$ cat config.mk
export PLATFORM = ihp-sg13g2
export DESIGN_NAME = fp_divide
export DESIGN_NICKNAME = d
export VERILOG_FILES = /design/src/rtl/fp_divide.sv
export SDC_FILE = /design/constraint.sdc
export NUM_CORES = 1
export LEC_CHECK = 0
export ABC_CLOCK_PERIOD_IN_PS = 2700
export BUFFER_PORTS_ARGS = -buffer_cell sg13g2_buf_4
export CORE_UTILIZATION = 60
export CTS_BUF_LIST = sg13g2_buf_8 sg13g2_buf_16
export CTS_CLUSTER_SIZE = 5
export DETAILED_ROUTE_END_ITERATION = 8
export PLACE_DENSITY = 0.82
export SYNTH_ARGS = -nofsm -noshare
export SYNTH_HDL_FRONTEND = slang
export SYNTH_SLANG_ARGS = --single-unit
export TNS_END_PERCENT = 10
$ cat constraint.sdc
create_clock -name clk -period 2.7 [get_ports clk]
set_input_delay 0.54 -clock clk [delete_from_list [all_inputs] [get_ports clk]]
set_output_delay 0.54 -clock clk [all_outputs]
set_load 0.005 [all_outputs]
$ cat src/rtl/fp_divide.sv
`default_nettype none
// +----------------------------------------------------------------------------+
// | fp_divide : sequential IEEE-754 single-precision divider, result truncated  |
// | Revision  : 1.0                                                             |
// +----------------------------------------------------------------------------+
module fp_divide #(
  parameter int QBITS = 25
) (
  input  logic        clk,
  input  logic        n_rst,
  input  logic        div_start,
  input  logic [31:0] op1,
  input  logic [31:0] op2,
  output logic        div_busy,
  output logic        div_done,
  output logic [31:0] div_result,
  output logic        div_overflow,
  output logic        div_by_zero
);

  typedef enum logic [1:0] {
    S_IDLE = 2'd0,
    S_CALC = 2'd1,
    S_NORM = 2'd2
  } state_t;

  localparam logic [4:0] c_last_iter = 5'(QBITS - 1);

  state_t      r_state;
  state_t      w_next;
  logic        r_s1;
  logic        r_s2;
  logic [7:0]  r_e1;
  logic [7:0]  r_e2;
  logic [23:0] r_m2;
  logic [25:0] r_rem;
  logic [QBITS-1:0] r_q;
  logic [4:0]  r_cnt;

  logic               w_sign;
  logic signed [9:0]  w_exp;
  logic [22:0]        w_frac;
  logic [31:0]        w_result;
  logic               w_ovf;
  logic               w_dbz;

  always_ff @(posedge clk or negedge n_rst) begin
    if (!n_rst) r_state <= S_IDLE;
    else        r_state <= w_next;
  end

  always_comb begin
    w_next = r_state;
    case (r_state)
      S_IDLE:  if (div_start) w_next = S_CALC;
      S_CALC:  if (r_cnt == c_last_iter) w_next = S_NORM;
      S_NORM:  w_next = S_IDLE;
      default: w_next = S_IDLE;
    endcase
  end

  // Special cases take priority over the normalised quotient, divide-by-zero first.
  always_comb begin
    w_sign = r_s1 ^ r_s2;
    w_exp  = $signed({2'b00, r_e1}) - $signed({2'b00, r_e2})
           + (r_q[QBITS-1] ? 10'sd127 : 10'sd126);
    w_frac = r_q[QBITS-1] ? r_q[QBITS-2:1] : r_q[QBITS-3:0];
    w_ovf  = 1'b0;
    w_dbz  = 1'b0;
    if (r_e2 == 8'd0) begin
      w_result = {w_sign, 8'hFF, 23'd0};
      w_dbz    = 1'b1;
    end else if (r_e1 == 8'd0) begin
      w_result = {w_sign, 31'd0};
    end else if (w_exp >= 10'sd255) begin
      w_result = {w_sign, 8'hFF, 23'd0};
      w_ovf    = 1'b1;
    end else if (w_exp <= 10'sd0) begin
      w_result = {w_sign, 31'd0};
    end else begin
      w_result = {w_sign, w_exp[7:0], w_frac};
    end
  end

  always_ff @(posedge clk or negedge n_rst) begin
    if (!n_rst) begin
      r_s1         <= 1'b0;
      r_s2         <= 1'b0;
      r_e1         <= 8'd0;
      r_e2         <= 8'd0;
      r_m2         <= 24'd0;
      r_rem        <= 26'd0;
      r_q          <= '0;
      r_cnt        <= 5'd0;
      div_busy     <= 1'b0;
      div_done     <= 1'b0;
      div_result   <= 32'd0;
      div_overflow <= 1'b0;
      div_by_zero  <= 1'b0;
    end else begin
      div_done <= 1'b0;
      case (r_state)
        S_IDLE: begin
          if (div_start) begin
            r_s1     <= op1[31];
            r_s2     <= op2[31];
            r_e1     <= op1[30:23];
            r_e2     <= op2[30:23];
            r_m2     <= {op2[30:23] != 8'd0, op2[22:0]};
            r_rem    <= {2'b00, op1[30:23] != 8'd0, op1[22:0]};
            r_q      <= '0;
            r_cnt    <= 5'd0;
            div_busy <= 1'b1;
          end
        end
        S_CALC: begin
          if (r_rem >= {2'b00, r_m2}) begin
            r_q   <= {r_q[QBITS-2:0], 1'b1};
            r_rem <= (r_rem - {2'b00, r_m2}) << 1;
          end else begin
            r_q   <= {r_q[QBITS-2:0], 1'b0};
            r_rem <= r_rem << 1;
          end
          r_cnt <= r_cnt + 5'd1;
        end
        S_NORM: begin
          div_result   <= w_result;
          div_overflow <= w_ovf;
          div_by_zero  <= w_dbz;
          div_done     <= 1'b1;
          div_busy     <= 1'b0;
        end
        default: ;
      endcase
    end
  end

endmodule
`default_nettype wire

==> summary.md, run 1 <==
| Metric | Value |
|---|---|
| # diodes | 0 |
| CORE AREA | 24700 um2 |
| Setup_tns | 0 ns |
| Clock Pin Slew Worst Setup and Hold Paths | 0.03 ns |
| Fmax | 0.3989 GHz |
| CP cell instances | nor2b_2, o21ai_1, a21o_2, a21o_2, a221oi_1, or3_2, nand4_1, and4_1, mux2_1, o21ai_1, buf_2, buf_2, a21oi_1 |
| Final setup margin | roughly 0.19 ns |
| Final nets | 1198 |
| Finished Layout Cells | 1137 |
| Max-fanout violation count | 1 |
| Clock skew | roughly 0.029 ns |
| H-Tree Depth | 5 |
| Worst Max-Slew Pin Slew | 0.3790 ns |
| CP max stage delay | ~0.33 ns |
| Total Routing Usage GR | about a tenth |
| Initial DRC count | 469 |
| CP required | 2.95 ns |
| # Taps | 0 |
| Relative slew slack | 84.88% |
| Cells resized by post-CTS repair | 0 |
| Routed via count | 7374 |
| Worst path buffer plus inverter count | 2 |
| Maximum fanout along the worst path | 8 |
| Gate Count Post-Synth | just under 1000 |
| Final Util | about three quarters |
| Most common cell after layout, fill and taps aside | dfrbpq_1 |
| Area growth syn-to-layout | 18.90% |
| PD cells | 628.3 nW/um2 |
| Crit path launch type | flip-flop |
| Chip width | 194.7 um |
| Die Ht | between 150 and 200 um |
| Max Cap Viol | 0 |
| Worst min path class | flip-flop to flip-flop |
| Combinational share of power | between 30 and 40% |
| Largest net degree at the start of global routing | 17 |
| Avg Cell Area, Syn | 15.66 um2 |
| Tmin final | 2.507 ns |
| Initial antenna violation count | 0 |
| Sequential share of the synthesized area | 43.55% |
| # setup viols final | 0 |
| Final Power | 11.43 mW |
| Crit path kind | flip-flop to flip-flop |
| DR DRC count | 0 |
| Status | finished, violations left |
| Vias in the first global route | between 7000 and 8000 |
| Via density | 6.485 |
| Syn nets | 1044 |
| Buffers on Ports | 102 |
| Fin crit share | between 90% and 100% |
| First-pass DRT Iterations | 5 |
| CTS buffer count | 49 |
| NetSw | 3.734 mW |
| Switch share | 32.66% |
| Die ar. | 37910 um2 |
| Seq pwr share | 38.4% |
| Hold Buf Count CTS | 0 |
| CTS tree | built |
| Share of cells above drive strength 1 | 16.62% |
| First-pass GRT wire length | 46630 um |
| DR WL/cell | 25.03 um |
| Clock Root Buffer | buf_8 |
| Routability Congestion | 0.5059 |
| Main synth FF type | dfrbpq_1 |
| Place WS | around 0.25 ns |
| Final Hold Vio Count | 0 |
| Slew Limit Fails | 0 |
| RSZ-0062 raised after global routing | false |
| Post CTS Setup Buffer Count | 0 |
| Setup crit end kind | flip-flop |
| Failing checks | max-fanout violations |
| Distinct cells, synth | 40 |
| Detailed Route WL | 28460 um |
| Clock power share | a little over a fifth |
| Seq cells post-synth | 136 |
| Leak | roughly 540 nW |
| # placed instances | 1080 |
| Commonest non-fill, non-tap cells in the layout | dfrbpq_1, buf_4, buf_1, o21ai_1, a21oi_1 |
| Ys Warns | 1 |
| Cell-internal power | 7.698 mW |
| Worst vdd ir | around 9400 uV |
| FP Rows | 41 |
| Crit-path leading delay family | compound AO/OA/AOI/OAI gates |
| CTS sink count | ~140 |
| Slowest stage cell on the critical path | a221oi_1 |
| Io pins | 103 |
| Post-detail-place hpwl | 21190 um |
| Later-pin clock latency in the skew report | 0.39 ns |
| Mapped Area | roughly 15000 um2 |
| Gr ovfl total | 0 |
| Critical path data arrival time | 2.76 ns |
| Routed Antenna Nets | 0 |
| Max clock buf depth | 3 |
| Starting density of the core | 61.96% |
==> tightest hold or removal path, cell delays in order, from the launching register on <==
cell and delay [ns]:
dfrbpq_1 0.17, nand2_1 0.04, o21ai_1 0.05
==> per-layer routing <==
layer   vias to the layer above  routed length, um  GRT usage [%]
Metal5                        -                  0              0
Metal1                     3838                  -              -
Metal4                        0                889        0.09269
Metal3                      168              12490          15.62
Metal2                     3368              15080          25.77
==> power groups by stage <==
stage / logic (mW) / clock network, mW / registers (mW)
global placement: 4.34 / 0 / 4.38
finish: 4.53 / 2.51 / 4.39
floorplan: 4.04 / 0 / 4.09
detailed placement: 4.43 / 0 / 4.40
global route: 5.02 / 2.64 / 4.48
CTS: 4.48 / 2.52 / 4.39
==> worst paths after layout <==
path / startpoint / endpoint / slack (ns) / depth (start not counted)
setup / recovery: r_e1[0] / div_result[21] / 0.19 / 13
hold / removal: div_result[31] / div_result[31] / 0.30 / 2
setup reg to reg: r_e1[0] / div_result[21] / 0.19 / 13
hold reg to reg: div_result[31] / div_result[31] / 0.30 / 2
max in group asynchronous: n_rst / r_m2[4] / 1.58 / 4
min in group asynchronous: n_rst / r_m2[16] / 0.54 / 2
==> sequential cells by signal, indices dropped and copies added, names as in the netlist <==
name and flops:
div_busy 1, div_by_zero 1, div_done 1, div_overflow 1, div_result 32, r_cnt 5, r_e1 8, r_e2 8
r_m2 24, r_q 25, r_rem 26, r_s1 1, r_s2 1, r_state 2
==> synth_stat cells (7+ instances only) <==
library cell / number / area, um2
nor3_1: 20 / 181.4
xor2_1: 10 / 145.2
nor4_1: 19 / 206.8
a221oi_1: 16 / 232.2
nor2b_1: 36 / 326.6
a21oi_2: 22 / 319.3
o21ai_1: 79 / 716.7
buf_1: 64 / 464.5
nor2_1: 60 / 435.5
a21oi_1: 73 / 662.3
mux2_1: 55 / 997.9
and2_1: 12 / 108.9
nand4_1: 8 / 87.09
and3_1: 8 / 101.6
or4_1: 9 / 130.6
or2_1: 7 / 63.50
a21o_1: 13 / 165.1
xnor2_1: 47 / 682.2
nand2b_1: 35 / 317.5
dfrbpq_1: 136 / 6662
nand3_1: 18 / 163.3
nand2_1: 45 / 326.6
inv_1: 64 / 348.4
buf_2: 14 / 127.0
a22oi_1: 72 / 781.1
==> logic make-up (layout without fill, tap and decap cells) <==
group                     after synthesis  in the layout  synth area share (%)
and+or+nand+nor                       301            301                 18.14
AOI/OAI and AO/OA                     277            277                 18.99
buffers and inverters                 151            311                 7.388
DFF                                   136            136                 43.55
xor gates and xnor gates               57             57                 5.408
muxes                                  55             55                 6.522
==> metrics by stage <==
step           cell area, um2  hold WS, ns
6_report                18190       0.2952
5_1_grt                 18190       0.2747
4_1_cts                 18190       0.2951
3_5_place_dp            16650       0.2862
3_3_place_gp            16650       0.2813
2_1_floorplan           15300       0.2693
==> cell type report <==
| type | instances | area [um2] |
|---|---|---|
| Clock buffer | 49 | 1504 |
| Timing Repair Buffer | 189 | 2119 |
| Sequential cell | 136 | 6662 |
| Inverter | 65 | 355.6 |
| Clock inverter | 8 | 43.55 |
| Fill cell | 1106 | 6503 |
| Multi-Input combinational cell | 690 | 7510 |
(Power assumes the default switching activity.)
==> run 2, diff against run 1 <==
--- a/config.mk
+++ b/config.mk
@@ -11,7 +11,9 @@
 export CTS_BUF_LIST = sg13g2_buf_8 sg13g2_buf_16
 export CTS_CLUSTER_SIZE = 5
 export DETAILED_ROUTE_END_ITERATION = 8
+export MAX_ROUTING_LAYER = Metal4
 export PLACE_DENSITY = 0.82
+export REMOVE_ABC_BUFFERS = 1
 export SYNTH_ARGS = -nofsm -noshare
 export SYNTH_HDL_FRONTEND = slang
 export SYNTH_SLANG_ARGS = --single-unit
==> run 2 against run 1 <==
Compared with the run above:
- the run still ends with max-fanout violations unresolved
- largest cell class unchanged
- combinational power about the same
- clock skew down 0.021 ns
- hold slack worse by 0.00066 ns
- critical path depth down 1
- final area up 0.19%
==> summary.md, run 2 (synthesis results as in run 1) <==
| Metric | Value |
|---|---|
| Status | finished, violations left (unchanged) |
| Failing checks | max-fanout violations (unchanged) |
| First-pass DRT Iterations | 4 (was 5) |
| Largest net degree at the start of global routing | 17 (unchanged) |
| Fin crit share | 93.90% (was 92.85%) |
| Maximum fanout along the worst path | 8 (unchanged) |
| Crit path kind | flip-flop to flip-flop (unchanged) |
| Critical path data arrival time | 2.77 ns (was 2.76 ns) |
| Worst min path class | flip-flop to flip-flop (unchanged) |
| Max clock buf depth | 3 (unchanged) |
| Metal4 wire length | 1123 um (was 889 um) |
| Initial antenna violation count | 0 (unchanged) |
| Fmax | 0.3944 GHz (was 0.3989 GHz) |
| Max-fanout violation count | 1 (unchanged) |
| Place WS | 0.08923 ns (was 0.2544 ns) |
| Max reg flops | 32 (unchanged) |
| First-pass GRT wire length | 46800 um (was 46630 um) |
| Slew Limit Fails | 0 (unchanged) |
| Routed Antenna Nets | 0 (unchanged) |
| CTS tree | built (unchanged) |
| Post-detail-place hpwl | 21670 um (was 21190 um) |
| Worst Max-Slew Pin Slew | 0.3723 ns (was 0.3790 ns) |
| Metal2 wire length | 15040 um (was 15080 um) |
| Later-pin clock latency in the skew report | 0.37 ns (was 0.39 ns) |
| # setup viols final | 0 (unchanged) |
| Max Cap Viol | 0 (unchanged) |
| # diodes | 0 (unchanged) |
| Clock Pin Slew Worst Setup and Hold Paths | 0.03 ns (about the same) |
| CTS sink count | 136 (unchanged) |
| Vias in the first global route | 7541 (was 7450) |
| CORE AREA | 24700 um2 (unchanged) |
| Clock skew | 0.008240 ns (was 0.02883 ns) |
| FP Rows | 41 (unchanged) |
| # Taps | 0 (unchanged) |
| Final Util | 73.81% (was 73.67%) |
| Placed inst area | 16660 um2 (was 16650 um2) |
| Via density | 6.391 (was 6.485) |
| Fill count | 1092 (was 1106) |
| RSZ-0062 raised after global routing | false (unchanged) |
| Reg area | 6662 um2 (unchanged) |
| Detailed Route WL | 28760 um (was 28460 um) |
| Initial DRC count | 529 (was 469) |
| Total Routing Usage GR | 14.00% (was 10.09%) |
| Leak | 542.4 nW (was 542.2 nW) |
| Io pins | 103 (unchanged) |
| DR WL/cell | 25.19 um (was 25.03 um) |
| Area growth syn-to-layout | 19.13% (was 18.90%) |
| Hold Buf Count CTS | 0 (unchanged) |
| Gr ovfl total | 0 (unchanged) |
| Final Hold Vio Count | 0 (unchanged) |
| Die ar. | 37910 um2 (unchanged) |
| Metal3 WL | 12600 um (was 12490 um) |
| Setup crit end kind | flip-flop (unchanged) |
| Routed via count | 7298 (was 7374) |
| Routability Congestion | 0.6417 (was 0.5059) |
| Design area | 18230 um2 (was 18190 um2) |
| DR DRC count | 0 (unchanged) |
| Commonest non-fill, non-tap cells in the layout | dfrbpq_1, buf_4, buf_1, o21ai_1, a21oi_1 (unchanged) |
| Buffers on Ports | 102 (unchanged) |
| Die Ht | 194.7 um (unchanged) |
| Chip width | 194.7 um (unchanged) |
| Worst vdd ir | 10200 uV (was 9400 uV) |
| Most common cell after layout, fill and taps aside | dfrbpq_1 (unchanged) |
| Relative slew slack | 85.15% (was 84.88%) |
| CP required | 2.93 ns (was 2.95 ns) |
| PD cells | 627.3 nW/um2 (was 628.3 nW/um2) |
| Tmin final | 2.535 ns (was 2.507 ns) |
| H-Tree Depth | 5 (unchanged) |
| Starting density of the core | 61.96% (unchanged) |
| CTS buffer count | 49 (unchanged) |
| Share of cells above drive strength 1 | 16.46% (was 16.62%) |
| Multi-input gate area | 7510 um2 (unchanged) |
| Top reg by flops | div_result (unchanged) |
| Biggest regs | div_result: 32 flops, r_rem: 26 flops, r_q: 25 flops (unchanged) |
| Final setup margin | 0.1646 ns (was 0.1931 ns) |
| Clock Root Buffer | buf_8 (unchanged) |
| Final Power | 11.44 mW (was 11.43 mW) |
| Final nets | 1203 (was 1198) |
| Crit path launch type | flip-flop (unchanged) |
-- run 2: cell type report --
cell class | count | share of cell area (%)
Inverter | 65 | 1.951
Multi-Input combinational cell | 690 | 41.20
Clock buffer | 49 | 8.251
Sequential cell | 136 | 36.55
Timing Repair Buffer | 194 | 11.81
Clock inverter | 8 | 0.2389
-- run 2: metrics by stage --
stage | hold slack, ns | std cells | setup TNS [ns]
finish | 0.2946 | 1142 | 0
global route | 0.3077 | 1142 | 0
CTS | 0.2933 | 1140 | 0
detailed placement | 0.2854 | 1083 | 0
global placement | 0.2774 | 1083 | 0
floorplan | 0.2693 | 891 | -69.90
-- run 2: metal layers --
metal	share of wire [%]	global-route usage (%)	vias to the layer above
Metal1	-	-	3860
Metal2	52	25.62	3247
Metal5	0	-	-
Metal3	44	15.65	191
Metal4	3.9	0.2317	0
-- run 2: worst paths after layout --
path	cells past startpoint	slack, ns	start	end
worst min-delay path	2	0.29	div_result[31]	div_result[31]
worst max register to register	12	0.16	r_e1[0]	div_result[21]
worst max-delay path	12	0.16	r_e1[0]	div_result[21]
max in group asynchronous	4	1.61	n_rst	r_q[14]
worst min register to register	2	0.29	div_result[31]	div_result[31]
min in group asynchronous	2	0.56	n_rst	r_q[9]
-- run 2: timing repair --
item / CTS / global route
endpoints found under the hold margin: 0 / 0
endpoints found under the setup margin: 0 / 22
setup buffers: 0 / 2
resized for setup: 0 / 1
-- run 2: worst max-delay path, cell delays in order, from the launching register on --
cell	delay (ns)
dfrbpq_1	0.27
nor2b_2	0.08
o21ai_1	0.18
a21o_2	0.19
a21o_2	0.14
nand4_1	0.14
a21oi_2	0.19
a21oi_1	0.14
nor4_1	0.26
xnor2_1	0.18
o21ai_1	0.27
buf_1	0.25
a21oi_1	0.10
-- run 2: power breakdown --
| group | switching, mW | internal [mW] |
|---|---|---|
| combinational | 2.44 | 2.10 |
| sequential | 0.559 | 3.84 |
| clock | 0.739 | 1.76 |
| total | 3.73 | 7.70 |
==> run 3, diff against run 2 <==
--- a/config.mk
+++ b/config.mk
@@ -11,7 +11,6 @@
 export CTS_BUF_LIST = sg13g2_buf_8 sg13g2_buf_16
 export CTS_CLUSTER_SIZE = 5
 export DETAILED_ROUTE_END_ITERATION = 8
-export MAX_ROUTING_LAYER = Metal4
 export PLACE_DENSITY = 0.82
 export REMOVE_ABC_BUFFERS = 1
 export SYNTH_ARGS = -nofsm -noshare
==> run 3 against run 2 <==
Compared with the run above:
- the flow still finishes with violations (max-fanout violations)
- maximum frequency is 0.85% lower
- clock skew decreased by 0.00060 ns
- die area is the same
- sequential share of layout area stayed put
- sequential cell count did not move
- utilization unchanged
- critical path type unchanged
- highest routed layer unchanged
==> summary.md, run 3 (synthesis results as in run 1) <==
| Metric | Value |
|---|---|
| Status | finished, violations left (unchanged) |
| Failing checks | max-fanout violations (unchanged) |
| Final Power | 11.43 mW (was 11.44 mW) |
| DR WL/cell | 25.19 um (about the same) |
| CTS buffer count | 49 (unchanged) |
| First-pass DRT Iterations | 4 (unchanged) |
| Final nets | 1203 (unchanged) |
| Clock skew | 0.007639 ns (was 0.008240 ns) |
| Routed via count | 7316 (was 7298) |
| Most common cell after layout, fill and taps aside | dfrbpq_1 (unchanged) |
| Max clock buf depth | 3 (unchanged) |
| Buffers on Ports | 102 (unchanged) |
| Max-fanout violation count | 1 (unchanged) |
| Initial DRC count | 512 (was 529) |
| Switch share | 32.62% (was 32.64%) |
| NetSw | 3.729 mW (was 3.733 mW) |
| Setup crit end kind | flip-flop (unchanged) |
| First-pass GRT wire length | 46640 um (was 46800 um) |
| Area growth syn-to-layout | 19.13% (unchanged) |
| Worst hold slack | 0.2934 ns (was 0.2946 ns) |
| Routability Congestion | 0.5154 (was 0.6417) |
| Combinational share of power | 39.7% (about the same) |
| End of the critical path | div_result[21] (unchanged) |
| Later-pin clock latency in the skew report | 0.37 ns (about the same) |
| Fmax | 0.3911 GHz (was 0.3944 GHz) |
| Die Ht | 194.7 um (unchanged) |
| Biggest regs | div_result: 32 flops, r_rem: 26 flops, r_q: 25 flops (unchanged) |
| Worst min path class | flip-flop to flip-flop (unchanged) |
| Post-detail-place hpwl | 21670 um (unchanged) |
| Die ar. | 37910 um2 (unchanged) |
| Total Routing Usage GR | 10.08% (was 14.00%) |
| CTS tree | built (unchanged) |
| Max reg flops | 32 (unchanged) |
| # diodes | 0 (unchanged) |
| Gr ovfl total | 0 (unchanged) |
| CORE AREA | 24700 um2 (unchanged) |
| Io pins | 103 (unchanged) |
| Fin crit share | 94.70% (was 93.90%) |
| CTS sink count | 136 (unchanged) |
| Detailed Route WL | 28770 um (was 28760 um) |
| Clock power share | 21.9% (about the same) |
| Via density | 6.406 (was 6.391) |
| H-Tree Depth | 5 (unchanged) |
| Worst vdd ir | 10210 uV (was 10200 uV) |
| Seq pwr share | 38.5% (about the same) |
| Chip width | 194.7 um (unchanged) |
| Routed Antenna Nets | 0 (unchanged) |
| Metal3 WL | 12610 um (was 12600 um) |
| CP required | 2.93 ns (about the same) |
| Metal2 wire length | 15240 um (was 15040 um) |
| # Taps | 0 (unchanged) |
| Crit path kind | flip-flop to flip-flop (unchanged) |
| Top sig layer | Metal4 (unchanged) |
| CP Launch Point | r_e1[0] (unchanged) |
| DR DRC count | 0 (unchanged) |
| Slew Limit Fails | 0 (unchanged) |
| Cell-internal power | 7.703 mW (about the same) |
| # setup viols final | 0 (unchanged) |
| Clock Pin Slew Worst Setup and Hold Paths | 0.03 ns (about the same) |
| Worst R2R Setup Slack | 0.14 ns (was 0.16 ns) |
| Relative slew slack | 85.41% (was 85.15%) |
| Crit path launch type | flip-flop (unchanged) |
| RR Endpoint | div_result[21] (unchanged) |
| Tmin final | 2.557 ns (was 2.535 ns) |
| Largest net degree at the start of global routing | 17 (unchanged) |
| Clock Root Buffer | buf_8 (unchanged) |
| Worst Max-Slew Pin Slew | 0.3658 ns (was 0.3723 ns) |
| Initial antenna violation count | 0 (unchanged) |
| Leak | 542.4 nW (unchanged) |
| Share of cells above drive strength 1 | 16.46% (unchanged) |
| Final Hold Vio Count | 0 (unchanged) |
| Maximum fanout along the worst path | 8 (unchanged) |
| R2R Path Start | r_e1[0] (unchanged) |
| FP Rows | 41 (unchanged) |
| RSZ-0062 raised after global routing | false (unchanged) |
| PD cells | 627.1 nW/um2 (was 627.3 nW/um2) |
| Starting density of the core | 61.96% (unchanged) |
| Metal4 wire length | 915 um (was 1123 um) |
| Commonest non-fill, non-tap cells in the layout | dfrbpq_1, buf_4, buf_1, o21ai_1, a21oi_1 (unchanged) |
| Critical path data arrival time | 2.79 ns (was 2.77 ns) |
| R2R depth | 12 (unchanged) |
| Vias in the first global route | 7502 (was 7541) |
| Setup_tns | 0 ns (unchanged) |
| Max Cap Viol | 0 (unchanged) |
| Top reg by flops | div_result (unchanged) |
[run 3: area by class of cell]
type | instances | area [um2]
flip-flops and latches | 136 | 6662
clock inverters | 8 | 43.55
repair buffers | 194 | 2154
fillers | 1092 | 6468
clock buffers | 49 | 1504
inverters | 65 | 355.6
multi-input cells | 690 | 7510
[run 3: power groups by stage]
stage,Sequential (mW),Combinational (mW),Clock [mW]
after floorplan,4.31,3.47,0
after global placement,4.39,4.29,0
after detailed placement,4.41,4.44,0
after CTS,4.40,4.47,2.51
after global routing,4.49,5.04,2.60
final,4.40,4.53,2.50
[run 3: how the worst min path moves through the flow]
stage                         startpoint        endpoint  slack (ns)  cells after the start
after CTS                 div_result[31]  div_result[31]        0.29                      2
final                     div_result[31]  div_result[31]        0.29                      2
after global placement    div_result[31]  div_result[31]        0.28                      2
after global routing      div_result[31]  div_result[31]        0.31                      2
after detailed placement        r_cnt[4]        r_cnt[4]        0.29                      1
after floorplan                 div_busy        div_busy        0.27                      2
[run 3: what timing repair did]
| item | 4_1_cts | 5_1_grt |
|---|---|---|
| hold buffers | 0 | 0 |
| gates resized for setup | 0 | 1 |
| setup endpoints to repair | 0 | 22 |
| setup buffers | 0 | 2 |
[run 3: per-stage QoR]
stage / setup WS, ns / utilization, % / cell area (um2) / cells
3_3_place_gp: 0.2279 / 67.47 / 16660 / 1083
3_5_place_dp: 0.08923 / 67.47 / 16660 / 1083
6_report: 0.1430 / 73.81 / 18230 / 1142
2_1_floorplan: -1.182 / - / 14530 / 891
5_1_grt: 0.004195 / 73.81 / 18230 / 1142
4_1_cts: 0.01166 / 73.74 / 18210 / 1140
[run 3: routing by layer]
metal   track usage (%)  vias to the layer above
Metal2            25.47                     3284
Metal4           0.2317                        0
Metal1                -                     3867
Metal3            15.71                      165
Metal5                0                        -
[run 3: worst max-delay path, stage by stage (launching register included)]
cell      delay [ns]
dfrbpq_1        0.27
nor2b_2         0.08
o21ai_1         0.18
a21o_2          0.19
a21o_2          0.14
nand4_1         0.14
a21oi_2         0.20
a21oi_1         0.14
nor4_1          0.26
xnor2_1         0.17
o21ai_1         0.29
buf_1           0.26
a21oi_1         0.10
